File: src/rtl/sccb_write_ctrl_if.sv
// sccb_write_ctrl_if: request, status and SCCB pad signals of the SCCB write controller
interface sccb_write_ctrl_if;
    logic       SCCB_CLK;
    logic       SCCB_MID_PULSE;
    logic       START;
    logic [7:0] REG_ADDR;
    logic [7:0] REG_DATA;
    logic       SIO_D_IN;
    logic       SIO_C;
    logic       SIO_D_OUT;
    logic       SIO_D_OE;
    logic       BUSY;
    logic       DONE;
    logic       ACK_ERR;

    // controller view: the SCCB master driving the pads
    modport master (
        input  SCCB_CLK, SCCB_MID_PULSE, START, REG_ADDR, REG_DATA, SIO_D_IN,
        output SIO_C, SIO_D_OUT, SIO_D_OE, BUSY, DONE, ACK_ERR
    );

    // counterpart view: requester, clock divider and pad model
    modport slave (
        output SCCB_CLK, SCCB_MID_PULSE, START, REG_ADDR, REG_DATA, SIO_D_IN,
        input  SIO_C, SIO_D_OUT, SIO_D_OE, BUSY, DONE, ACK_ERR
    );
endinterface

File: src/rtl/sccb_write_ctrl.sv
// sccb_write_ctrl: 3-phase SCCB write (ID, sub-address, data) with start/stop conditions
module sccb_write_ctrl #(
    parameter logic [7:0] DEV_ADDR = 8'h42
) (
    input logic               PCLK,
    input logic               PRESETN,
    sccb_write_ctrl_if.master bus
);
    typedef enum logic [2:0] {IDLE, START_C, TX, STOP_LO, STOP_WAIT, STOP_HI} state_t;

    state_t     state, state_n;
    logic       sio_c, sio_c_n, sio_d, sio_d_n, oe, oe_n, busy, busy_n, done, done_n;
    logic       ack_err, ack_err_n, gate, gate_n, started, started_n, clk_q;
    logic [3:0] bit_cnt, bit_cnt_n, nxt_bit;
    logic [1:0] byte_cnt, byte_cnt_n, nxt_byte, sel_byte;
    logic [2:0] sel_bit;
    logic [7:0] addr_q, addr_n, data_q, data_n, sel_val;
    logic       tx_bit, rise, last_slot;

    assign rise      = bus.SCCB_CLK & ~clk_q;
    assign last_slot = byte_cnt == 2'd2 && bit_cnt == 4'd8;
    assign nxt_bit   = bit_cnt == 4'd8 ? 4'd0 : bit_cnt + 4'd1;
    assign nxt_byte  = bit_cnt == 4'd8 ? byte_cnt + 2'd1 : byte_cnt;
    // the bit to drive is the one of the slot being entered; START_C enters slot 0
    assign sel_bit   = state == TX ? nxt_bit[2:0] : 3'd0;
    assign sel_byte  = state == TX ? nxt_byte : 2'd0;
    assign sel_val   = sel_byte == 2'd0 ? DEV_ADDR : sel_byte == 2'd1 ? addr_q : data_q;
    assign tx_bit    = sel_val[3'd7 - sel_bit];

    assign bus.SIO_C     = sio_c;
    assign bus.SIO_D_OUT = sio_d;
    assign bus.SIO_D_OE  = oe;
    assign bus.BUSY      = busy;
    assign bus.DONE      = done;
    assign bus.ACK_ERR   = ack_err;

    // state and registered outputs; reset aborts any frame without a stop condition
    always_ff @(posedge PCLK or negedge PRESETN) begin
        if (!PRESETN) begin
            state    <= IDLE;
            sio_c    <= 1'b1;
            sio_d    <= 1'b1;
            oe       <= 1'b1;
            busy     <= 1'b0;
            done     <= 1'b0;
            ack_err  <= 1'b0;
            gate     <= 1'b0;
            started  <= 1'b0;
            clk_q    <= 1'b0;
            bit_cnt  <= 4'd0;
            byte_cnt <= 2'd0;
            addr_q   <= 8'd0;
            data_q   <= 8'd0;
        end else begin
            state    <= state_n;
            sio_c    <= sio_c_n;
            sio_d    <= sio_d_n;
            oe       <= oe_n;
            busy     <= busy_n;
            done     <= done_n;
            ack_err  <= ack_err_n;
            gate     <= gate_n;
            started  <= started_n;
            clk_q    <= bus.SCCB_CLK;
            bit_cnt  <= bit_cnt_n;
            byte_cnt <= byte_cnt_n;
            addr_q   <= addr_n;
            data_q   <= data_n;
        end
    end

    // next state and next output values; SIO_C follows SCCB_CLK only while gated
    always_comb begin
        state_n    = state;
        sio_d_n    = sio_d;
        oe_n       = oe;
        busy_n     = busy;
        done_n     = 1'b0;
        ack_err_n  = ack_err;
        gate_n     = gate;
        started_n  = started;
        bit_cnt_n  = bit_cnt;
        byte_cnt_n = byte_cnt;
        addr_n     = addr_q;
        data_n     = data_q;
        case (state)
            IDLE: if (bus.START) begin
                addr_n     = bus.REG_ADDR;
                data_n     = bus.REG_DATA;
                ack_err_n  = 1'b0;
                busy_n     = 1'b1;
                started_n  = 1'b0;
                bit_cnt_n  = 4'd0;
                byte_cnt_n = 2'd0;
                state_n    = START_C;
            end
            START_C: if (bus.SCCB_MID_PULSE) begin
                if (!started) begin
                    started_n = 1'b1;
                    sio_d_n   = 1'b0;
                end else begin
                    gate_n  = 1'b1;
                    sio_d_n = tx_bit;
                    oe_n    = 1'b1;
                    state_n = TX;
                end
            end
            TX: begin
                if (rise && bit_cnt == 4'd8 && bus.SIO_D_IN) ack_err_n = 1'b1;
                if (bus.SCCB_MID_PULSE) begin
                    if (last_slot) begin
                        sio_d_n    = 1'b0;
                        oe_n       = 1'b1;
                        bit_cnt_n  = 4'd0;
                        byte_cnt_n = 2'd0;
                        state_n    = STOP_LO;
                    end else begin
                        bit_cnt_n  = nxt_bit;
                        byte_cnt_n = nxt_byte;
                        oe_n       = nxt_bit != 4'd8;
                        sio_d_n    = nxt_bit == 4'd8 ? 1'b1 : tx_bit;
                    end
                end
            end
            STOP_LO: if (bus.SCCB_CLK) begin
                gate_n  = 1'b0;
                state_n = STOP_WAIT;
            end
            STOP_WAIT: if (bus.SCCB_MID_PULSE) begin
                sio_d_n = 1'b1;
                state_n = STOP_HI;
            end
            STOP_HI: begin
                done_n  = 1'b1;
                busy_n  = 1'b0;
                state_n = IDLE;
            end
            default: state_n = IDLE;
        endcase
        sio_c_n = gate_n ? bus.SCCB_CLK : 1'b1;
    end
endmodule

File: src/flat_wrapper.sv
// flat-port wrapper written by rule: the top's interface ports become plain ports
module sccb_write_ctrl_flat 
#(
    parameter logic [7:0] DEV_ADDR = 8'h42
)
  (PCLK, PRESETN, bus_SCCB_CLK, bus_SCCB_MID_PULSE, bus_START, bus_REG_ADDR, bus_REG_DATA, bus_SIO_D_IN, bus_SIO_C, bus_SIO_D_OUT, bus_SIO_D_OE, bus_BUSY, bus_DONE, bus_ACK_ERR);
  sccb_write_ctrl_if bus_i ();
  input logic PCLK;
  input logic PRESETN;
  input wire logic [$bits(bus_i.SCCB_CLK)-1:0] bus_SCCB_CLK;
  input wire logic [$bits(bus_i.SCCB_MID_PULSE)-1:0] bus_SCCB_MID_PULSE;
  input wire logic [$bits(bus_i.START)-1:0] bus_START;
  input wire logic [$bits(bus_i.REG_ADDR)-1:0] bus_REG_ADDR;
  input wire logic [$bits(bus_i.REG_DATA)-1:0] bus_REG_DATA;
  input wire logic [$bits(bus_i.SIO_D_IN)-1:0] bus_SIO_D_IN;
  output wire logic [$bits(bus_i.SIO_C)-1:0] bus_SIO_C;
  output wire logic [$bits(bus_i.SIO_D_OUT)-1:0] bus_SIO_D_OUT;
  output wire logic [$bits(bus_i.SIO_D_OE)-1:0] bus_SIO_D_OE;
  output wire logic [$bits(bus_i.BUSY)-1:0] bus_BUSY;
  output wire logic [$bits(bus_i.DONE)-1:0] bus_DONE;
  output wire logic [$bits(bus_i.ACK_ERR)-1:0] bus_ACK_ERR;
  assign bus_i.SCCB_CLK = bus_SCCB_CLK;
  assign bus_i.SCCB_MID_PULSE = bus_SCCB_MID_PULSE;
  assign bus_i.START = bus_START;
  assign bus_i.REG_ADDR = bus_REG_ADDR;
  assign bus_i.REG_DATA = bus_REG_DATA;
  assign bus_i.SIO_D_IN = bus_SIO_D_IN;
  assign bus_SIO_C = bus_i.SIO_C;
  assign bus_SIO_D_OUT = bus_i.SIO_D_OUT;
  assign bus_SIO_D_OE = bus_i.SIO_D_OE;
  assign bus_BUSY = bus_i.BUSY;
  assign bus_DONE = bus_i.DONE;
  assign bus_ACK_ERR = bus_i.ACK_ERR;
  sccb_write_ctrl #(.DEV_ADDR(DEV_ADDR)) u_core (.PCLK(PCLK), .PRESETN(PRESETN), .bus(bus_i));
endmodule
File: config.mk
export PLATFORM = asap7
export DESIGN_NAME = sccb_write_ctrl_flat
export DESIGN_NICKNAME = d
export VERILOG_FILES = /design/src/rtl/sccb_write_ctrl_if.sv /design/src/rtl/sccb_write_ctrl.sv /design/src/flat_wrapper.sv
export SDC_FILE = /design/constraint.sdc
export NUM_CORES = 1
export LEC_CHECK = 0
export ABC_CLOCK_PERIOD_IN_PS = 220
export BUFFER_PORTS_ARGS = -buffer_cell BUFx4_ASAP7_75t_R
export CORE_UTILIZATION = 53
export CORNER = BC
export CTS_CLUSTER_DIAMETER = 10
export DETAILED_ROUTE_END_ITERATION = 12
export GPL_ROUTABILITY_DRIVEN = 0
export PLACE_DENSITY = 0.82
export SYNTH_ARGS = -nofsm -noshare
export SYNTH_HDL_FRONTEND = slang
export SYNTH_SLANG_ARGS = --single-unit
File: constraint.sdc
# times in ps, capacitances in fF
create_clock -name PCLK -period 220 [get_ports PCLK]
set_input_delay 33 -clock PCLK [delete_from_list [all_inputs] [get_ports PCLK]]
set_output_delay 33 -clock PCLK [all_outputs]
set_load 3 [all_outputs]
**Yosys cells after proc, flatten, opt, wreduce, memory -nomap -nowiden**

Index checks and enable logic that the tools add are counted.

- Input bits: 22
- Word-level logic and storage cells: 104
- Bits in registers: 34
- Output and inout port bits: 6

- Magnitude comparators: 1
- $add $sub $neg: 3
- Multiplexer cells: 48
- Equality and inequality tests: 18
- Reductions and logical operators: 18
- Bitwise logic cells: 2

Operators by type and width:

| kind | number |
|---|---|
| $mux W3 | 8 |
| $mux W1 | 19 |
| $mux W4 | 4 |
| $mux W8 | 2 |
| $pmux W3 S5 | 1 |
| $ne A2 B2 Y1 const B | 6 |
| $mux W2 | 5 |
| $pmux W1 S2 | 5 |
| $reduce_and A3 Y1 | 3 |
| $eq A4 B4 Y1 const B | 2 |
| $pmux W4 S2 | 1 |
| $reduce_and A4 Y1 | 2 |
| $reduce_bool A2 Y1 | 4 |
| $reduce_and A7 Y1 | 1 |
| $eq A3 B2 Y1 const B | 2 |
| $eq A3 B3 Y1 const B | 2 |
| $add A4 B1 Y4 const B | 1 |
| $lt A3 B4 Y1 const B | 1 |
| $ne A2 B1 Y1 const B | 2 |
| $ne A4 B4 Y1 const B | 1 |
| $pmux W2 S2 | 1 |
| $reduce_and A2 Y1 | 2 |
| $bmux W1 S3 | 1 |
| $eq A3 B1 Y1 const B | 1 |
| other kinds (11) | 13 |

**Depth between registers and ports, before layout**

- Depth after elaboration: 12
- Gate-level depth with buffers: 8
- Depth with buffers taken out: 7

**Worst setup path after synthesis**

No wires, ideal clock.

- Kind: reg2reg
- Start point: register u_core.byte_cnt[1]
- End point: register u_core.sio_d (netlist: u_core.bus.SIO_D_OUT)
- Stages on the path, launching flop included: 8
- Data required time: 204.8 ps
- Period minus slack after synthesis: 223.0 ps
- Arrival time: 207.7 ps
- Path buffers: 0
- Slack: -3.0 ps
- Setup time: 15.2 ps
- Cell sequence: DFFASRHQNx1 > INVx2 > OR3x2 > OR3x2 > AO221x1 > AO221x1 > OA211x2 > AOI211x1

- Cells in the longest elaborated chain, start to end: 12
- Elaborated cells between the ends (all ways): 17
- Those cells by class: add/sub (1); eq/ne (2); mux (12); reduce/logical (2)

Ends and longest elaborated chain:

| element | RTL line | text |
|---|---|---|
| start: declaration | sccb_write_ctrl.sv:15 | `logic [1:0] byte_cnt, byte_cnt_n, nxt_byte, sel_byte;` |
| start signal: assignment | sccb_write_ctrl.sv:66 | `byte_cnt <= byte_cnt_n;` |
| $add A2 B1 Y2 | sccb_write_ctrl.sv:23 | `assign nxt_byte = bit_cnt == 4'd8 ? byte_cnt + 2'd1 : byte_cnt;` |
| $mux W2 | sccb_write_ctrl.sv:23 |  |
| $mux W2 | sccb_write_ctrl.sv:26 | `assign sel_byte = state == TX ? nxt_byte : 2'd0;` |
| $eq A2 B1 Y1 | sccb_write_ctrl.sv:27 | `assign sel_val = sel_byte == 2'd0 ? DEV_ADDR : sel_byte == 2'd1 ? addr_q : data_q;` |
| $mux W8 (2 in series) | sccb_write_ctrl.sv:27 |  |
| $bmux W1 S3 | sccb_write_ctrl.sv:28 | `assign tx_bit = sel_val[3'd7 - sel_bit];` |
| $mux W1 (implied by the code) | sccb_write_ctrl.sv:28 |  |
| $mux W1 | sccb_write_ctrl.sv:121 | `sio_d_n = nxt_bit == 4'd8 ? 1'b1 : tx_bit;` |
| $mux W1 | sccb_write_ctrl.sv:111 | `if (last_slot) begin` |
| $mux W1 | sccb_write_ctrl.sv:110 | `if (bus.SCCB_MID_PULSE) begin` |
| $pmux W1 S3 * | sccb_write_ctrl.sv:86 | `case (state)` |
| end signal: assignment | sccb_write_ctrl.sv:57 | `sio_d <= sio_d_n;` |
| end: declaration | sccb_write_ctrl.sv:12 | `logic sio_c, sio_c_n, sio_d, sio_d_n, oe, oe_n, busy, busy_n, done, done_n;` |

Mark *: on every way between the ends. The rest lies on a longest branch, timed or not. The select of a mux whose other input is x is not followed.
A chain may end at the register's enable or synchronous reset.

**Worst setup path in the final report**

- Start point: register u_core.bit_cnt[0]
- End point: register u_core.sio_d (netlist: u_core.bus.SIO_D_OUT)

- Cells in the longest elaborated chain, start to end: 12
- Elaborated cells between the ends (all ways): 21
- Those cells by class: add/sub (2); eq/ne (3); mux (14); reduce/logical (2)

Ends and longest elaborated chain:

| element | RTL line | text |
|---|---|---|
| start: declaration | sccb_write_ctrl.sv:14 | `logic [3:0] bit_cnt, bit_cnt_n, nxt_bit;` |
| start signal: assignment | sccb_write_ctrl.sv:65 | `bit_cnt <= bit_cnt_n;` |
| branches (longest 11 deep; another with $add A4 B1 Y4) | -- |  |
| $pmux W1 S3 * | sccb_write_ctrl.sv:86 |  |

Every way passes the cells marked *. The select of a mux whose other input is x is not followed.

==> impl_metrics.json <==
{
  "synth_top_area_share_pct": 43.78,
  "syn_to_final_growth_pct": 26.25,
  "synth_seq_cells": 34,
  "cts_setup_buffers": 0,
  "synth.most_common_cell": "DFFASRHQNx1",
  "combPwrFrac_pct": 52.2,
  "design.die.area_um2": 89.34,
  "synth-main-ff-cell": "DFFASRHQNx1",
  "path_max_fanout": 6,
  "post-dp-hpwl_um": 446,
  "cts_tree": "done",
  "slew_headroom_pct": 78.45,
  "io_buffer_count": 27,
  "dr.pass1.iters": 3,
  "wirelength_um": 573,
  "p_per_area_mw_per_mm2": 29770,
  "clk_pin_slew_ps": 27,
  "final.period_utilization_pct": 100.5,
  "vdd_drop_max_v": 0.006919,
  "insertedDiodeCount": 0,
  "top_usage_layer": "M2",
  "post_synth.cell_area_avg_um2": 0.1408,
  "pin_count": 28,
  "grt_use_m2_pct": 19.38,
  "status": "finished with violations",
  "track_usage_pct": 8.645,
  "grt_overflow": 0,
  "drtIter0Drc": 64,
  "setup_viol": 1,
  "crit_path_start_kind": "register",
  "worst_pin_slew_ps": 68.97,
  "syn_inst": 209,
  "final_cells": 345,
  "fin_ws_ps": -1.086,
  "cts_max_level": 2,
  "fp.dieW_um": 9.452,
  "yosys-top-cells-area": "DFFASRHQNx1 44%, AO21x1 8.9%, NOR2x1 5.9%",
  "insertion_delay_ps": 40,
  "synth_cell_types": 39,
  "cp.arrival_ps": 247,
  "final_nets": 312,
  "cp-end-kind": "register",
  "slew_viol_final": 0,
  "clockPowerShare_pct": 11.7,
  "grt_util_m3_pct": 17.65,
  "grt_max_degree": 35,
  "ys_async_sr_fraction_pct": 100.0,
  "vias": 2232,
  "power.switching_w": 0.0004369,
  "violations": "setup timing",
  "skew_ps": 3.737,
  "worst-setup-path-type": "register to register",
  "critPathRequiredTime_ps": 246,
  "maxCapViolCount": 0,
  "fin_util_pct": 68.91,
  "p_leak_nw": 20.03,
  "synth_common_cells": "34 x DFFASRHQNx1, 30 x AO21x1, 20 x NOR2x1, 19 x INVx1, 13 x AND3x1",
  "nFillCells": 292,
  "initial_utilization_pct": 54.58,
  "core_area_um2": 53.93,
  "ys_warn_count": 1,
  "synth_seq_area_share_pct": 43.78,
  "cts_buffers": 5,
  "grtUsagem4_pct": 2.405,
  "min_period_ps": 221.1,
  "fmaxAchievable_ghz": 4.523,
  "cts.sinks": 34,
  "hold_viol": 0,
  "grt_pass1_vias": 2156,
  "yosys.area.top_type": "DFFASRHQNx1",
  "post_drt_wl_per_cell_um": 1.661,
  "cts_root_buf": "BUFx2",
  "seqPwrFrac_pct": 36.0,
  "p_int_w": 0.0006694,
  "drc": 0,
  "rsz0062_at_grt": "yes",
  "ant_nets": 0,
  "drive_above_1_share_pct": 34.02,
  "reg2reg_slack_ps": -1,
  "via_per_inst": 6.470,
  "netlist_area_um2": 29.44,
  "clock_path_buffers": 2,
  "swShare_pct": 39.49,
  "hold_class": "input port to async pin",
  "rows": 27,
  "grt_pass1_wl_um": 989,
  "die_h_um": 9.452,
  "dp.cells": 336
}
[layer usage]
layer  up-vias  share of wire [%]  wire length [um]
M1         866                  -                 -
M2        1197                 34               197
M3         151                 51               295
M4          18                 11                63
M5           0                2.8                16
M6           0                  0                 0
M7           -                  0                 0
[per-stage QoR]
step	instance area (um2)	hold WS, ps	TNS, ps	total power (W)	setup WS [ps]
2_1_floorplan	30.88	7.208	-1.395	0.0008642	-1.395
3_3_place_gp	36.42	37.94	0	0.0009683	7.763
3_5_place_dp	36.42	38.19	0	0.0009756	5.681
4_1_cts	37.11	1.269	0	0.001102	0.6360
5_1_grt	37.16	0.9348	-4.996	0.001145	-4.996
6_report	37.16	0.1326	-1.086	0.001106	-1.086
[area by class of cell]
cell class / instances / area (um2) / area share (%)
multi-input combinational: 144 / 14.74 / 39.66
sequential: 34 / 12.89 / 34.68
timing repair buffer: 48 / 4.753 / 12.79
tap: 54 / 1.575 / 4.237
tie: 34 / 1.487 / 4.002
inverter: 23 / 1.108 / 2.982
clock buffer: 5 / 0.3645 / 0.9808
clock inverter: 3 / 0.2479 / 0.6669
[cell usage in the layout, fill, tap and decap left out, types with 2 or more instances in the layout]
cell type and count:
INVx5 2, AO221x1 4, INVx3 2, DFFASRHQNx1 34, OA21x2 11, INVx2 3, AND2x2 8, AND3x1 13
OR3x1 6, NOR2x1 20, TIEHIx1 34, BUFx2 6, AND4x1 5, OR3x2 4, OAI21x1 4, AOI211x1 2
INVx1 19, BUFx6f 3, NAND2x1 9, OA211x2 4, BUFx3 17, AND5x1 3, AO22x1 2, AND3x2 2
BUFx4 27, OR4x1 2, AO21x1 30
[cell families (layout without fill, tap and decap cells)]
logic type                Yosys count  after routing  synth area share, %
AOI/OAI and AO/OA                  63             63                23.03
DFF                                34             34                43.78
xor gates and xnor gates            2              2                1.090
buffers and inverters              30             79                5.993
and+or+nand+nor                    79             79                25.95
other                               1             34               0.1486
[repair_timing]
action,4_1_cts,5_1_grt
endpoints found under the hold margin,1,0
setup endpoints to repair,0,3
resized for setup,0,1
hold buffers,1,0
[worst max-delay path, cell delays in order, from the launching register on]
cell and delay, ps:
DFFASRHQNx1 60, BUFx3 23, AND3x2 23, NAND2x1 15
OA211x2 32, OR3x1 22, OA211x2 23, AOI211x1 10
[power by group through the flow]
stage / logic, W / registers, W / clock network [W]
final: 0.000578 / 0.000399 / 0.000130
after global routing: 0.000603 / 0.000404 / 0.000138
after CTS: 0.000573 / 0.000398 / 0.000131
after detailed placement: 0.000570 / 0.000405 / 0
after global placement: 0.000565 / 0.000403 / 0
after floorplan: 0.000474 / 0.000391 / 0
[sequential cells by signal, summed over array words and instances (netlist names)]
register	count
u_core.addr_q	8
u_core.data_q	8
u_core.bit_cnt	4
u_core.state	3
u_core.byte_cnt	2
u_core.bus.ACK_ERR	1
u_core.bus.BUSY	1
u_core.bus.DONE	1
u_core.bus.SIO_C	1
u_core.bus.SIO_D_OE	1
u_core.bus.SIO_D_OUT	1
u_core.clk_q	1
u_core.gate	1
u_core.started	1
[final timing paths]
path                              startpoint                    to  depth (start not counted)
hold reg to reg              u_core.bus.BUSY       u_core.bus.BUSY                          1
max in group asynchronous            PRESETN   u_core.bus.SIO_D_OE                          1
min in group PCLK               bus_SCCB_CLK          u_core.clk_q                          2
setup reg to reg           u_core.bit_cnt[0]  u_core.bus.SIO_D_OUT                          7
hold / removal                       PRESETN      u_core.addr_q[0]                          1
setup / recovery           u_core.bit_cnt[0]  u_core.bus.SIO_D_OUT                          7
No activity file was read; power rests on OpenSTA's default activity.
